## src/rtl/fifo_sync_param.sv

```systemverilog
// -----------------------------------------------------------------------------
// fifo_sync_param
//   Single-clock FIFO with a registered read port, occupancy counter and
//   almost-full / almost-empty watermarks.
//
// Parameters
//   WIDTH      data word width in bits (>= 1)
//   DEPTH      number of entries, power of two, >= 4
//   AF_THRESH  almost_full asserts when occupancy >= AF_THRESH
//   AE_THRESH  almost_empty asserts when occupancy <= AE_THRESH
//
// Ports
//   clk           rising-edge clock
//   rst           synchronous active-high reset
//   buf_in        write data, captured when a write is accepted
//   wr_en         write request
//   rd_en         read request
//   buf_out       registered read data, holds when no read is accepted
//   buf_empty     occupancy == 0
//   buf_full      occupancy == DEPTH
//   almost_full   occupancy >= AF_THRESH
//   almost_empty  occupancy <= AE_THRESH
//   fifo_counter  occupancy, 0..DEPTH
//   overflow      one-cycle pulse after an edge that rejected a write
//   underflow     one-cycle pulse after an edge that rejected a read
// -----------------------------------------------------------------------------
module fifo_sync_param #(
    parameter int WIDTH     = 8,
    parameter int DEPTH     = 64,
    parameter int AF_THRESH = 56,
    parameter int AE_THRESH = 8,
    localparam int AW       = $clog2(DEPTH),
    localparam int CW       = AW + 1
) (
    input  logic             clk,
    input  logic             rst,
    input  logic [WIDTH-1:0] buf_in,
    input  logic             wr_en,
    input  logic             rd_en,
    output logic [WIDTH-1:0] buf_out,
    output logic             buf_empty,
    output logic             buf_full,
    output logic             almost_full,
    output logic             almost_empty,
    output logic [CW-1:0]    fifo_counter,
    output logic             overflow,
    output logic             underflow
);

    // Storage has no reset so it can map onto RAM; stale words are
    // unreachable once the pointers and counter are cleared.
    logic [WIDTH-1:0] mem [DEPTH];

    logic [AW-1:0] wr_ptr;
    logic [AW-1:0] rd_ptr;

    logic rd_acc;
    logic wr_acc;

    // A read frees a slot on the same edge, so a full FIFO can still take
    // a write when it is also being read. An empty FIFO never serves a read
    // from the word written on the same edge (no fall-through).
    assign rd_acc = rd_en && !buf_empty;
    assign wr_acc = wr_en && (!buf_full || rd_acc);

    // Status decodes straight from the registered counter, so every flag
    // reflects the state left by the previous edge.
    assign buf_empty    = (fifo_counter == '0);
    assign buf_full     = (fifo_counter == CW'(DEPTH));
    assign almost_full  = (fifo_counter >= CW'(AF_THRESH));
    assign almost_empty = (fifo_counter <= CW'(AE_THRESH));

    always_ff @(posedge clk) begin
        if (!rst && wr_acc) begin
            mem[wr_ptr] <= buf_in;
        end
    end

    always_ff @(posedge clk) begin
        if (rst) begin
            wr_ptr       <= '0;
            rd_ptr       <= '0;
            fifo_counter <= '0;
            buf_out      <= '0;
            overflow     <= 1'b0;
            underflow    <= 1'b0;
        end else begin
            // Pointers wrap naturally because DEPTH is a power of two.
            if (wr_acc) begin
                wr_ptr <= wr_ptr + AW'(1);
            end
            if (rd_acc) begin
                rd_ptr  <= rd_ptr + AW'(1);
                buf_out <= mem[rd_ptr];
            end

            // Simultaneous accepted read and write leaves occupancy as is.
            case ({wr_acc, rd_acc})
                2'b10:   fifo_counter <= fifo_counter + CW'(1);
                2'b01:   fifo_counter <= fifo_counter - CW'(1);
                default: fifo_counter <= fifo_counter;
            endcase

            overflow  <= wr_en && !wr_acc;
            underflow <= rd_en && !rd_acc;
        end
    end

endmodule

```

## config.mk

```make
export PLATFORM = ihp-sg13g2
export DESIGN_NAME = fifo_sync_param
export DESIGN_NICKNAME = d
export VERILOG_FILES = /design/src/rtl/fifo_sync_param.sv
export SDC_FILE = /design/constraint.sdc
export NUM_CORES = 1
export LEC_CHECK = 0
export ABC_AREA = 1
export BUFFER_PORTS_ARGS = -buffer_cell sg13g2_buf_2
export CELL_PAD_IN_SITES_DETAIL_PLACEMENT = 1
export CELL_PAD_IN_SITES_GLOBAL_PLACEMENT = 1
export CORE_ASPECT_RATIO = 1.1
export CORE_UTILIZATION = 51
export DETAILED_ROUTE_END_ITERATION = 10
export GPL_ROUTABILITY_DRIVEN = 0
export PLACE_DENSITY = 0.8
export REMOVE_ABC_BUFFERS = 1
export SETUP_SLACK_MARGIN = 0.2
export SLEW_MARGIN = 20
export SYNTH_ARGS = -nofsm -noshare
export SYNTH_HDL_FRONTEND = slang
export SYNTH_SLANG_ARGS = --single-unit
```

## constraint.sdc

```tcl
create_clock -name clk -period 1.65 [get_ports clk]
set_clock_uncertainty 0.15 [all_clocks]
set_input_delay 0.2475 -clock clk [delete_from_list [all_inputs] [get_ports clk]]
set_output_delay 0.2475 -clock clk [all_outputs]
set_load 0.02 [all_outputs]
```

* Word-level counts from Yosys, hierarchy flattened
Memories as Yosys holds them, arrays and structs flattened. A register that Yosys moved wholly into a read port is not among the register bits.
Cells that the tools add are included.
** Cells by class
- $add $sub $neg :: 4
- Multiply operators :: 0
- Divide/modulo/power cells :: 0
- Magnitude comparators :: 2
- Equal/unequal tests :: 3
- Shift-type cells :: 0
- Multiplexer cells :: 3
- Bitwise operators :: 0
- Reduce and logical (&&, ||, !) cells :: 13
** Operators with widths (number)
- 7-bit one-hot mux with 2 select lines :: 1
- 6-bit by 1-bit adder with 6-bit output, second input constant :: 2
- 7-bit by 1-bit adder with 7-bit output, second input constant :: 1
- 7-bit equality test, second input constant :: 1
- 7-bit by 6-bit >= comparator with 1-bit output, second input constant :: 1
- 7-bit by 4-bit <= comparator with 1-bit output, second input constant :: 1
- 7-bit logical NOT :: 1
- 7-bit by 1-bit subtractor with 7-bit output, second input constant :: 1
- 1-bit logical AND :: 5
- 1-bit logical NOT :: 5
- 2-bit by 1-bit equality test with 1-bit output, second input constant :: 1
- 2-bit equality test, second input constant :: 1
- 1-bit 2-to-1 mux :: 2
- 2-bit nonzero test :: 1
- 1-bit logical OR :: 1
** Word-level totals
- Register bits after elaboration :: 21
- Bits in latches :: 0
- Memory bits (writable) :: 512
- ROM bits :: 0
- Input port bits :: 12
- Logic and storage cells :: 31
- Memories kept :: 1
** Memories
- mem :: depth 64, width 8, read ports 1, clocked after Yosys merged registers in 1, wr ports 1, RTL line 52 : logic [WIDTH-1:0] mem [DEPTH];

* Logic depth before layout (Yosys ltp)
Gate-level depths: netlist of the first run.
- Depth in word-level cells :: 8
- Gate-level depth with buffers :: 17

* Worst setup path before layout of the first run
Ideal clock, no wire load.
- Kind :: register to register
- Start point :: register fifo_counter[0]
- End point :: memory mem[32][7]
- Library setup time :: 0.128 ns
- Arrival :: 1.397 ns
- Data required time :: 1.372 ns
- Slack :: -0.026 ns
- Cell stages (with the launch flop) :: 17
- Period minus slack after synthesis :: 1.676 ns
- Cells stage by stage :: dfrbpq_1 buf_16 nor2_2 nand2_2 nor4_2 nand2_2 nand2_2 nor2_2 inv_4 nor2_2 and2_1 buf_8 nand2_2 buf_8 buf_8 nand2_1 o21ai_1
** On the way
- Elaborated cells on any way between the ends :: 10
** RTL lines
- start, declared :: RTL line 45 : output logic [CW-1:0] fifo_counter,
- start signal, assigned :: RTL line 99 : 2'b10: fifo_counter <= fifo_counter + CW'(1);
- start signal, assigned :: RTL line 100 : 2'b01: fifo_counter <= fifo_counter - CW'(1);
- start signal, assigned :: RTL line 101 : default: fifo_counter <= fifo_counter;
- 7-bit equality test :: RTL line 69 : assign buf_full = (fifo_counter == CW'(DEPTH));
- named net buf_full :: RTL line 42 : output logic buf_full,
- 1-bit logical NOT :: RTL line 64 : assign wr_acc = wr_en && (!buf_full || rd_acc);
- 1-bit logical OR :: RTL line 64
- 1-bit logical AND :: RTL line 64
- 1-bit logical AND :: RTL line 74 : if (!rst && wr_acc) begin
- 1-bit 2-to-1 mux :: RTL line 74
- 1-bit 2-to-1 mux (implied by the code) :: RTL line 75 : mem[wr_ptr] <= buf_in;
- end, declared :: RTL line 52
The timed path passes the listed nets, and every way through them passes these cells.

* Final worst setup path of the first run
- Start point :: register fifo_counter[1]
- End point :: register overflow
** On the way
- Longest elaborated chain between the ends :: 7
- Elaborated cells on any way between the ends :: 9
** RTL lines
- 7-bit logical NOT :: RTL line 68 : assign buf_empty = (fifo_counter == '0);
- 1-bit logical NOT :: RTL line 63 : assign rd_acc = rd_en && !buf_empty;
- 1-bit logical AND :: RTL line 63
- 1-bit logical OR * :: RTL line 64
- 1-bit logical AND * :: RTL line 64
- 1-bit logical NOT * :: RTL line 104 : overflow <= wr_en && !wr_acc;
- 1-bit logical AND * :: RTL line 104
- end signal, assigned :: RTL line 104
- end, declared :: RTL line 46 : output logic overflow,
Every way passes the cells marked *; elsewhere a longest branch is shown, timed or not.
A chain may end at the register's enable or synchronous reset.

==> results of run 1 <==
==> synth_stat cells <==
| master | instances |
|---|---|
| nand2_1 | 625 |
| dfrbpq_1 | 541 |
| o21ai_1 | 534 |
| nand3_1 | 333 |
| nand2b_1 | 228 |
| buf_1 | 107 |
| buf_8 | 106 |
| a21oi_1 | 101 |
| nand2_2 | 62 |
| buf_2 | 44 |
| a22oi_1 | 40 |
| nor2_1 | 39 |
| buf_4 | 37 |
| inv_1 | 37 |
| nor3_1 | 22 |
| buf_16 | 17 |
| a221oi_1 | 14 |
| and2_1 | 14 |
| mux2_1 | 11 |
| nor2_2 | 9 |
| nor2b_1 | 5 |
| a21o_1 | 4 |
| xnor2_1 | 4 |
| nor2b_2 | 3 |
| inv_4 | 2 |
| nand4_1 | 2 |
| a21oi_2 | 1 |
| inv_16 | 1 |
| inv_2 | 1 |
| inv_8 | 1 |
| nor4_2 | 1 |
| or2_1 | 1 |
| tiehi | 1 |
| xor2_1 | 1 |
==> cell usage in the layout, fill, tap and decap left out, drive strengths merged, types with 2 or more instances in the layout <==
| cell type | n |
|---|---|
| nand4 | 2 |
| inv | 42 |
| nand2b | 228 |
| nand3 | 333 |
| xnor2 | 4 |
| a221oi | 14 |
| buf | 841 |
| nor2 | 48 |
| nand2 | 687 |
| a21oi | 102 |
| o21ai | 534 |
| a21o | 4 |
| nor3 | 22 |
| nor2b | 8 |
| dfrbpq | 541 |
| tiehi | 541 |
| and2 | 14 |
| dlygate4sd3 | 10 |
| mux2 | 11 |
| a22oi | 40 |
==> flip-flops by register name (all words and copies together), names as in the netlist <==
name          count
fifo_counter      7
wr_ptr            6
buf_out           8
overflow          1
mem             512
rd_ptr            6
underflow         1
==> how the worst max path moves through the flow <==
stage / startpoint / to / slack, ns / cells past startpoint
after floorplan: rd_ptr[1]$_SDFFE_PP0P_ / buf_out[1]$_SDFFE_PP0P_ / -3.33 / 10
after CTS: rd_ptr[0]$_SDFFE_PP0P_ / buf_out[5]$_SDFFE_PP0P_ / -0.11 / 11
after detailed placement: rd_ptr[0]$_SDFFE_PP0P_ / buf_out[0]$_SDFFE_PP0P_ / -0.25 / 12
final: fifo_counter[1]$_SDFFE_PP0P_ / overflow$_SDFF_PP0_ / -0.32 / 18
after global placement: rd_ptr[1]$_SDFFE_PP0P_ / buf_out[1]$_SDFFE_PP0P_ / -0.22 / 13
after global routing: fifo_counter[1]$_SDFFE_PP0P_ / overflow$_SDFF_PP0_ / -0.48 / 18
==> stage by stage <==
stage / hold slack [ns] / worst slack, ns
after detailed placement: 0.130 / -0.247
after floorplan: 0.116 / -3.33
after global placement: 0.124 / -0.218
after global routing: 0.0692 / -0.484
final: 0.138 / -0.324
after CTS: 0.0778 / -0.107
==> critical path: stages, from the launching register on <==
cell and delay [ns]:
dfrbpq_2 0.19, buf_8 0.09, inv_16 0.02, nand2_2 0.08, nor4_2 0.16, nand2_2 0.11, buf_1 0.10, buf_1 0.09
buf_1 0.08, buf_1 0.08, buf_1 0.08, buf_1 0.08, buf_1 0.07, buf_1 0.07, buf_1 0.06, buf_1 0.08
buf_1 0.07, buf_1 0.08, nor3_2 0.07
==> logic make-up (layout without fill, tap and decap cells) <==
family | after synthesis | after routing | synth area share [%]
xor gates and xnor gates | 5 | 5 | 0.146
buffers and inverters | 353 | 893 | 10.6
AOI/OAI and AO/OA | 694 | 694 | 13.0
and+or+nand+nor | 1344 | 1344 | 22.4
other | 1 | 541 | 0.0146
muxes | 11 | 11 | 0.402
DFF | 541 | 541 | 53.4
==> where the power goes <==
part / internal [mW] / switching (mW)
Clock: 8.58 / 4.58
Combinational: 1.71 / 2.65
Sequential: 18.2 / 0.192
Total: 28.5 / 7.42
==> per-layer routing <==
layer	vias up	GRT usage [%]	share of wire, %
Metal1	11900	-	-
Metal2	13900	37.3	51
Metal3	1901	20.1	37
Metal4	30	1.16	11
Metal5	-	0	0.17
==> cell type report <==
cell class,count,area share [%]
clock buffers,98,6.76
inverters,42,0.480
multi-input cells,2054,29.2
flip-flops and latches,541,40.5
tie cells,541,6.00
repair buffers,753,17.1
==> what timing repair did <==
action                     CTS  global route
setup endpoints to repair  532           544
hold buffers                10             0
setup buffers              106            81
pin swaps                   30            56
hold endpoints to repair    12             0
resized for setup          372           359
==> results.md, run 1 <==
- Metal4 WL: 18,000 um
- Non-filler cells, final: 4,029
- FF+latch count, synth: 541
- Tightest Pin Transition: 0.326 ns
- Synth Warn #: 1
- Critical Path RT: 1.70 ns
- Leakage: 2000 nW
- Pre-Repair DR Iteration Count: 5
- Layout fillers: 5,882
- Max-fanout violation count: 1
- Final WS setup: -0.324 ns
- CP startpoint kind: flip-flop
- Worst R2R End: overflow$_SDFF_PP0_
- Grt total ovfl: 0
- Cell area after synthesis: 49,700 sq um
- Tmin final: 1.97 ns
- Pwr/cell area: 549 nW/um^2
- Hold wc startpoint: mem[3][6]$_DFFE_PP_
- Placed Instances: 3,734
- Wire per inst: 40.1 um
- First-pass GRT wire length: 198,000 um
- Core area: 96,600 sq um
- Placed Area: 54,900 sq um
- # Taps: 0
- Area leader, netlist: dfrbpq_1
- Post-DRT Antenna Nets: 0
- Slew Limit Fails: 0
- Hold Path End: mem[3][6]$_DFFE_PP_
- Largest net degree at the start of global routing: 17
- Count of cell types in the netlist: 34
- Post-route cell area: 65,400 sq um
- Crit path DAT: 2.02 ns
- Sequential share of the synthesized area: 53.4%
- Via density: 6.88
- WL Metal3: 60,300 um
- Layout cell share with drive strength beyond 1: 24.3%
- Worst Hold Class: flip-flop to flip-flop
- CTS max path bufs: 3
- Slew margin rel.: 87.0%
- Initial Utilization: 51.4%
- Reg area: 26,500 sq um
- Post-Route WL: 161,000 um
- Area share of the largest cell type after synthesis: 53.4%
- CTS buffer count: 85
- Clock sinks: 541
- R2R Path Start: fifo_counter[1]$_SDFFE_PP0P_
- Syn_area_per_cell: 16.8 sq um
- Num ports: 33
- Final number of hold-violating endpoints: 0
- Worst-Skew Late Latency: 0.35 ns
- Worst-case reg-to-reg path depth: 18
- WL Metal2: 82,900 um
- CTS tree: built
- Final core utilization: 67.7%
- Residual DRC count: 0
- Initial drt markers: 2,746
- Layout Nets: 4,030
- Max Cap Viol: 0
- Diodes inserted: 0
- Top cells by area, synth: dfrbpq_1 53%, o21ai_1 9.8%, nand2_1 9.1%
- Total power draw: 35.9 mW
- Via Count: 27.7k
- # rows: 86
- CTS root buf: buf_16
- Failing checks: fanout limit, setup timing
- Die Wd: 333 um
- Setup slack, reg-to-reg: -0.32 ns
- Worst Setup End Kind: flip-flop
- H-tree Lvls: 4
- Final Cycle Share: 120%
- Die ar.: 120,000 sq um
- CTS clock-pin slew for the worst setup and hold paths: 0.03 ns
- Vias in the first global route: 25.4k
- Status: complete, but fails checks
- Area grow syn2layout: 31.7%
- GRT Util Overall: 14.2%
- RSZ-0062 raised after global routing: yes
- Hpwl dp: 90,700 um
- F_max: 0.507 GHz
- Initial antenna violation count: 0
- TNS Setup: -69.03 ns
- Crit-path max FO: 2
- Multi-input combinational cell area: 19,100 sq um
- PortBufs: 32
- Die height: 362 um
- Final setup viols: 530
- Post-Syn Instances: 2,949
- Setup CP Type: flip-flop to flip-flop
- Max IR drop VDD: 11,900 uV
- Hold depth: 2
Power figures use the tool's default switching activity.
==> inputs of run 2 (changes only) <==
--- a/config.mk
+++ b/config.mk
@@ -5,15 +5,14 @@
 export SDC_FILE = /design/constraint.sdc
 export NUM_CORES = 1
 export LEC_CHECK = 0
-export ABC_AREA = 1
 export BUFFER_PORTS_ARGS = -buffer_cell sg13g2_buf_2
 export CELL_PAD_IN_SITES_DETAIL_PLACEMENT = 1
 export CELL_PAD_IN_SITES_GLOBAL_PLACEMENT = 1
 export CORE_ASPECT_RATIO = 1.1
-export CORE_UTILIZATION = 51
+export CORE_UTILIZATION = 54
 export DETAILED_ROUTE_END_ITERATION = 10
 export GPL_ROUTABILITY_DRIVEN = 0
-export PLACE_DENSITY = 0.8
+export PLACE_DENSITY = 0.81
 export REMOVE_ABC_BUFFERS = 1
 export SETUP_SLACK_MARGIN = 0.2
 export SLEW_MARGIN = 20
==> results.md, run 2 <==
- Status: complete, but fails checks
- Failing checks: fanout limit, setup timing
- PortBufs: 32 (unchanged)
- Sequential share of the synthesized area: 55.6% (+2.2 points)
- Grt total ovfl: 0 (unchanged)
- Power Internal: 29.7 mW (+4.3%)
- Residual DRC count: 0 (unchanged)
- Clock sinks: 541 (unchanged)
- Leakage: 1870 nW (-6.6%)
- Initial drt markers: 1,276 (-54%)
- Core area: 87,600 sq um (-9.3%)
- Worst-Skew Late Latency: 0.33 ns (-0.02 ns)
- Clock power frac: 35.0% (-1.6 points)
- Most used cell, CP: buf_8
- Post-Route WL: 120,000 um (-25%)
- Diodes inserted: 0 (unchanged)
- Commonest non-fill, non-tap cells in the layout: 647 x mux2_1, 541 x tiehi, 533 x dfrbpq_1
- CP startpoint kind: flip-flop
- Post-DRT Antenna Nets: 0 (unchanged)
- Wire per inst: 42.1 um (+5.1%)
- Placed Instances: 2,704 (-28%)
- Most common cell after layout, fill and taps aside: mux2_1
- Layout Nets: 2,859 (-29%)
- CTS tree: built
- RSZ-0062 raised after global routing: yes
- Layout cell share with drive strength beyond 1: 19.5% (-4.8 points)
- Tmin final: 1.84 ns (-0.137 ns)
- Max-fanout violation count: 1 (unchanged)
- Largest reg by FF count: mem
- Area grow syn2layout: 28.2%
- Non-filler cells, final: 2,858 (-29%)
- Top cells by area, synth: dfrbpq_1 56%, mux2_1 25%, mux4_1 5.3%
- Area share of the largest cell type after synthesis: 55.6% (+2.2 points)
- Via density: 6.55 (-4.8%)
- Sequential power share: 50.8% (-0.4 points)
- Crit-path slowest cell: mux4_1
- Num ports: 33 (unchanged)
- Crit-path max FO: 8 (+6)
- Vias in the first global route: 19.6k (-23%)
- Post-Syn Instances: 1,963 (-33%)
- Post-synth top cells: 654 x mux2_1, 541 x dfrbpq_1, 138 x nor2_1
- H-tree Lvls: 4 (unchanged)
- Worst Hold Class: input port to flip-flop
- Total power draw: 36.6 mW (+1.8%)
- Max Cap Viol: 0 (unchanged)
- Psw: 6.83 mW (-7.9%)
- Final Hold Slack: 0.0663 ns (-0.0715 ns)
- # rows: 82 (-4.7%)
- CP peak stage delay: 0.28 ns (+0.09 ns)
- Initial antenna violation count: 0 (unchanged)
- Critical Path RT: 1.67 ns (-0.03 ns)
- Initial Utilization: 54.4% (+3.0 points)
- CTS clock-pin slew for the worst setup and hold paths: 0.03 ns (about the same)
- Pwr/cell area: 598 nW/um^2 (+8.9%)
- Synth Warn #: 1 (unchanged)
- Setup slack, reg-to-reg: -0.19 ns (+0.14 ns)
- Syn_area_per_cell: 24.3 sq um (+44%)
- Pre-Repair DR Iteration Count: 5 (unchanged)
- Die Wd: 318 um (-4.3%)
- Max reg flops: 512 (unchanged)
- Final WS setup: -0.187 ns (+0.137 ns)
- Max IR drop VDD: 10,100 uV (-15%)
- Final setup viols: 61 (-88%)
- Via Count: 18.7k (-32%)
- Area leader, netlist: dfrbpq_1
- Count of cell types in the netlist: 35 (+2.9%)
- Final number of hold-violating endpoints: 0 (unchanged)
- Worst Setup End Kind: flip-flop
- WL Metal2: 65,400 um (-21%)
- Hpwl dp: 79,300 um (-13%)
- Top-count cell post-synth: mux2_1
- Final Cycle Share: 111% (-8.3 points)
- Setup crit start: rd_ptr[0]$_SDFFE_PP0P_
- Crit path DAT: 1.86 ns (-0.16 ns)
- FF+latch count, synth: 541 (unchanged)
- # Taps: 0 (unchanged)
- Worst path depth: 10 (-8)
- Top_reg_cell synth: dfrbpq_1
- CP endpoint: buf_out[2]$_SDFFE_PP0P_
- Switching part of the total: 18.7% (-2.0 points)
- R2R Path Start: rd_ptr[0]$_SDFFE_PP0P_
- GRT Util Overall: 13.5% (-0.71 points)
- Metal4 WL: 7030 um (-61%)
- Die ar.: 110,000 sq um (-8.4%)
- WL Metal3: 47,800 um (-21%)
- CTS buffer count: 85 (unchanged)
- First-pass GRT wire length: 167,000 um (-15%)
- Top delay family on crit path: buffers and inverters
- Cell area after synthesis: 47,700 sq um (-4.0%)
- Place WS: -0.479 ns (-0.232 ns)
- Number of buffers and inverters on the critical path: 4 (-10)
- Die height: 347 um (-4.3%)
- CTS root buf: buf_16
- Tightest Pin Transition: 0.457 ns (+0.130 ns)
- Critical path, cell by cell: buf_4 -> buf_8 -> buf_8 -> buf_1 -> mux4_1 -> nand2b_1 -> o21ai_1 -> a22oi_1 -> nand4_1 -> nand3_1
- F_max: 0.544 GHz (+7.4%)
- Largest regs: mem: 512 flops, buf_out: 8 flops, fifo_counter: 7 flops
- Worst R2R End: buf_out[2]$_SDFFE_PP0P_
- Combinational power share: 14.2% (+2.1 points)
- Worst-case reg-to-reg path depth: 10 (-8)
- Largest net degree at the start of global routing: 17 (unchanged)
- CTS max path bufs: 3 (unchanged)
- Slew Limit Fails: 0 (unchanged)
- Layout fillers: 4,569 (-22%)
- Slew margin rel.: 81.8% (-5.2 points)
- Setup CP Type: flip-flop to flip-flop
## run 2: cell count changes after synthesis, sizes merged, moves of 30 or more
cell and delta:
a21oi -92, buf -81, inv -30, mux2 +643, mux4 +66, nand2 -639, nand2b -193, nand3 -317
nor2 +97, nor4 +37, o21ai -485
## run 2: cell type report
| type | instances | area [sq um] | area share (%) |
|---|---|---|---|
| sequential | 541 | 26500 | 43.4 |
| multi-input combinational | 1179 | 19300 | 31.6 |
| timing repair buffer | 487 | 6890 | 11.3 |
| clock buffer | 98 | 4420 | 7.24 |
| tie | 541 | 3930 | 6.42 |
| inverter | 12 | 67.1 | 0.110 |
## run 2: power by group through the flow
stage	clock [mW]	sequential (mW)	combinational, mW
after floorplan	0	19.0	2.75
after global placement	0	18.7	4.09
after detailed placement	0	18.7	4.16
after CTS	12.7	18.6	4.60
after global routing	13.2	18.6	5.44
final	12.8	18.6	5.21
## run 2: logic make-up after synthesis
| group | count (synthesis) | synth area share [%] |
|---|---|---|
| flip-flops | 541 | 55.6 |
| other | 1 | 0.0152 |
| AND/OR/NAND/NOR | 357 | 6.47 |
| multiplexers | 720 | 30.2 |
| AO/OA/AOI/OAI | 85 | 1.81 |
| buffers and inverters | 242 | 5.40 |
| XOR/XNOR | 17 | 0.518 |
## run 2: repair_timing
action,4_1_cts,5_1_grt
hold buffers,5,0
endpoints found under the setup margin,539,543
pin swaps,48,37
setup buffers,24,27
gates resized for setup,229,78
hold endpoints to repair,9,0
## run 2: routing by layer
layer,vias to the layer above,global-route usage [%],share of wire [%]
Metal5,-,0,0.11
Metal4,13,1.15,5.8
Metal3,658,19.5,40
Metal2,9344,34.9,54
Metal1,8713,-,-
## run 2: how the worst min path moves through the flow
stage / from / slack, ns / cells after the start / to
final: buf_in[5] / 0.07 / 2 / mem[8][5]$_DFFE_PP_
after global routing: buf_in[5] / 0.03 / 2 / mem[8][5]$_DFFE_PP_
after CTS: buf_in[5] / 0.02 / 2 / mem[8][5]$_DFFE_PP_
after detailed placement: mem[57][4]$_DFFE_PP_ / 0.16 / 1 / mem[57][4]$_DFFE_PP_
after global placement: mem[17][0]$_DFFE_PP_ / 0.16 / 1 / mem[17][0]$_DFFE_PP_
after floorplan: mem[17][0]$_DFFE_PP_ / 0.15 / 1 / mem[17][0]$_DFFE_PP_
## run 2: metrics by stage
stage / instance area, sq um / utilization [%] / TNS, ns
6_report: 61100 / 69.7 / -1.41
4_1_cts: 60400 / 68.9 / -0.140
3_3_place_gp: 54300 / 61.9 / -1.64
2_1_floorplan: 49100 / - / -61.04
3_5_place_dp: 54300 / 61.9 / -6.50
5_1_grt: 61100 / 69.7 / -20.24
==> inputs of run 3 (changes only) <==
--- a/config.mk
+++ b/config.mk
@@ -7,12 +7,13 @@
 export LEC_CHECK = 0
 export BUFFER_PORTS_ARGS = -buffer_cell sg13g2_buf_2
 export CELL_PAD_IN_SITES_DETAIL_PLACEMENT = 1
-export CELL_PAD_IN_SITES_GLOBAL_PLACEMENT = 1
+export CELL_PAD_IN_SITES_GLOBAL_PLACEMENT = 2
 export CORE_ASPECT_RATIO = 1.1
-export CORE_UTILIZATION = 54
+export CORE_UTILIZATION = 47
 export DETAILED_ROUTE_END_ITERATION = 10
 export GPL_ROUTABILITY_DRIVEN = 0
-export PLACE_DENSITY = 0.81
+export GPL_TIMING_DRIVEN = 0
+export PLACE_DENSITY = 0.79
 export REMOVE_ABC_BUFFERS = 1
 export SETUP_SLACK_MARGIN = 0.2
 export SLEW_MARGIN = 20
==> results.md, run 3 (same netlist as run 2, synthesis figures left out) <==
- Total power draw: 36.2 mW (-1.1%)
- Slew margin rel.: 81.2% (-0.63 points)
- Largest reg by FF count: mem
- Die Wd: 339 um (+6.4%)
- RSZ-0062 raised after global routing: yes
- Post-Route WL: 118,000 um (-2.2%)
- Commonest non-fill, non-tap cells in the layout: 653 x mux2_1, 541 x tiehi, 531 x dfrbpq_1
- # rows: 87 (+6.1%)
- # Taps: 0 (unchanged)
- CTS root buf: buf_16
- Final Cycle Share: 125% (+14 points)
- Pwr/cell area: 595 nW/um^2 (-0.63%)
- Top delay family on crit path: compound AO/OA/AOI/OAI gates
- WL Metal2: 61,600 um (-5.7%)
- Core area: 99,800 sq um (+14%)
- PortBufs: 32 (unchanged)
- First-pass GRT wire length: 166,000 um (-1.0%)
- Hpwl dp: 81,100 um (+2.3%)
- Critical path, cell by cell: buf_8 -> buf_16 -> buf_16 -> buf_1 -> and2_2 -> a221oi_1 -> a221oi_1 -> a221oi_1 -> nand2b_1
- Largest regs: mem: 512 flops, buf_out: 8 flops, fifo_counter: 7 flops
- Critical Path RT: 1.73 ns (+0.06 ns)
- Diodes inserted: 0 (unchanged)
- Initial antenna violation count: 0 (unchanged)
- Initial Utilization: 47.8% (-6.6 points)
- Max-fanout violation count: 1 (unchanged)
- Worst-Skew Late Latency: 0.35 ns (+0.02 ns)
- Crit-path max FO: 8 (unchanged)
- Pre-Repair DR Iteration Count: 5 (unchanged)
- CP startpoint kind: flip-flop
- Max Cap Viol: 0 (unchanged)
- Final setup viols: 526 (+760%)
- Layout Nets: 2,807 (-1.8%)
- Status: complete, but fails checks
- Place WS: -2.16 ns (-1.68 ns)
- Via density: 6.24 (-4.7%)
- Most used cell, CP: a221oi_1
- Final WS setup: -0.410 ns (-0.223 ns)
- WL Metal3: 52,300 um (+9.4%)
- Metal4 WL: 3600 um (-49%)
- Die ar.: 125,000 sq um (+13%)
- Worst Setup End Kind: flip-flop
- CTS buffer count: 85 (unchanged)
- GRT Util Overall: 12.0% (-1.5 points)
- CTS max path bufs: 3 (unchanged)
- Most common cell after layout, fill and taps aside: mux2_1
- F_max: 0.485 GHz (-11%)
- Die height: 369 um (+6.5%)
- Slew Limit Fails: 0 (unchanged)
- Crit-path slowest cell: a221oi_1
- Residual DRC count: 0 (unchanged)
- Area grow syn2layout: 27.6%
- Setup CP Type: flip-flop to flip-flop
- Grt total ovfl: 0 (unchanged)
- CTS tree: built
- Clock sinks: 541 (unchanged)
- H-tree Lvls: 4 (unchanged)
- Post-DRT Antenna Nets: 0 (unchanged)
- Wire per inst: 41.9 um (-0.42%)
- CTS clock-pin slew for the worst setup and hold paths: 0.03 ns (about the same)
- Tightest Pin Transition: 0.473 ns (+0.0159 ns)
- Final number of hold-violating endpoints: 0 (unchanged)
- Max reg flops: 512 (unchanged)
- CP peak stage delay: 0.42 ns (+0.14 ns)
- Failing checks: fanout limit, setup timing
- Max Used Layer: Metal5
- Vias in the first global route: 18.9k (-3.8%)
- Number of buffers and inverters on the critical path: 4 (unchanged)
- Num ports: 33 (unchanged)
- Largest net degree at the start of global routing: 17 (unchanged)
- Crit path DAT: 2.14 ns (+0.28 ns)
- Initial drt markers: 913 (-28%)
- Layout cell share with drive strength beyond 1: 18.0% (-1.5 points)
- Leakage: 2690 nW (+44%)
- Max IR drop VDD: 5800 uV (-43%)
- Tmin final: 2.06 ns (+0.223 ns)
- Worst Hold Class: input port to flip-flop
- Layout fillers: 5,488 (+20%)
- Via Count: 17.5k (-6.5%)
## run 3: cell types whose count changed in the layout (fill, tap and decap cells not counted), sizes merged
| cell | change |
|---|---|
| buf | -50 |
| dlygate4sd3 | -2 |
## run 3: layout make-up
cell class              instances  area [sq um]  share of cell area (%)
repair buffers                435          6650                    10.9
inverters                      12          67.1                   0.110
tie cells                     541          3930                    6.46
multi-input cells            1179         19200                    31.6
flip-flops and latches        541         26500                    43.6
clock buffers                  98          4420                    7.27
## run 3: path summary, 6_finish.rpt
| kind | slack, ns | depth (start not counted) | end | from |
|---|---|---|---|---|
| worst min-delay path | 0.09 | 2 | mem[48][4]$_DFFE_PP_ | buf_in[4] |
| worst min register to register | 0.16 | 2 | buf_out[7]$_SDFFE_PP0P_ | buf_out[7]$_SDFFE_PP0P_ |
| worst max register to register | -0.41 | 9 | buf_out[7]$_SDFFE_PP0P_ | rd_ptr[1]$_SDFFE_PP0P_ |
| worst max-delay path | -0.41 | 9 | buf_out[7]$_SDFFE_PP0P_ | rd_ptr[1]$_SDFFE_PP0P_ |
## run 3: what timing repair did
action                                 CTS  global route
hold buffers                             3             0
setup buffers                          181            30
pin swaps                              107            36
endpoints found under the hold margin    3             0
cloned                                   0             0
setup endpoints to repair              541           543
gates resized for setup                392            67
## run 3: layer usage
layer / global-route usage [%] / vias to the layer above
Metal1: - / 8615
Metal2: 29.0 / 8493
Metal3: 19.5 / 392
Metal4: 0.459 / 15
Metal5: 0 / -
## run 3: power by group
part	internal, mW	switching (mW)
clock network	8.57	4.20
logic	2.58	2.24
registers	18.4	0.186
## run 3: through the flow
stage,cell area [sq um],setup TNS (ns),hold WS [ns],cells,util [%]
CTS,60100,-23.44,0.00230,2776,60.2
global placement,49400,-581.79,0.141,2305,49.5
floorplan,49100,-61.04,0.147,2273,-
global route,60800,-134.77,0.0346,2806,61.0
detailed placement,50700,-592.28,0.152,2494,50.9
finish,60800,-93.23,0.0888,2806,61.0
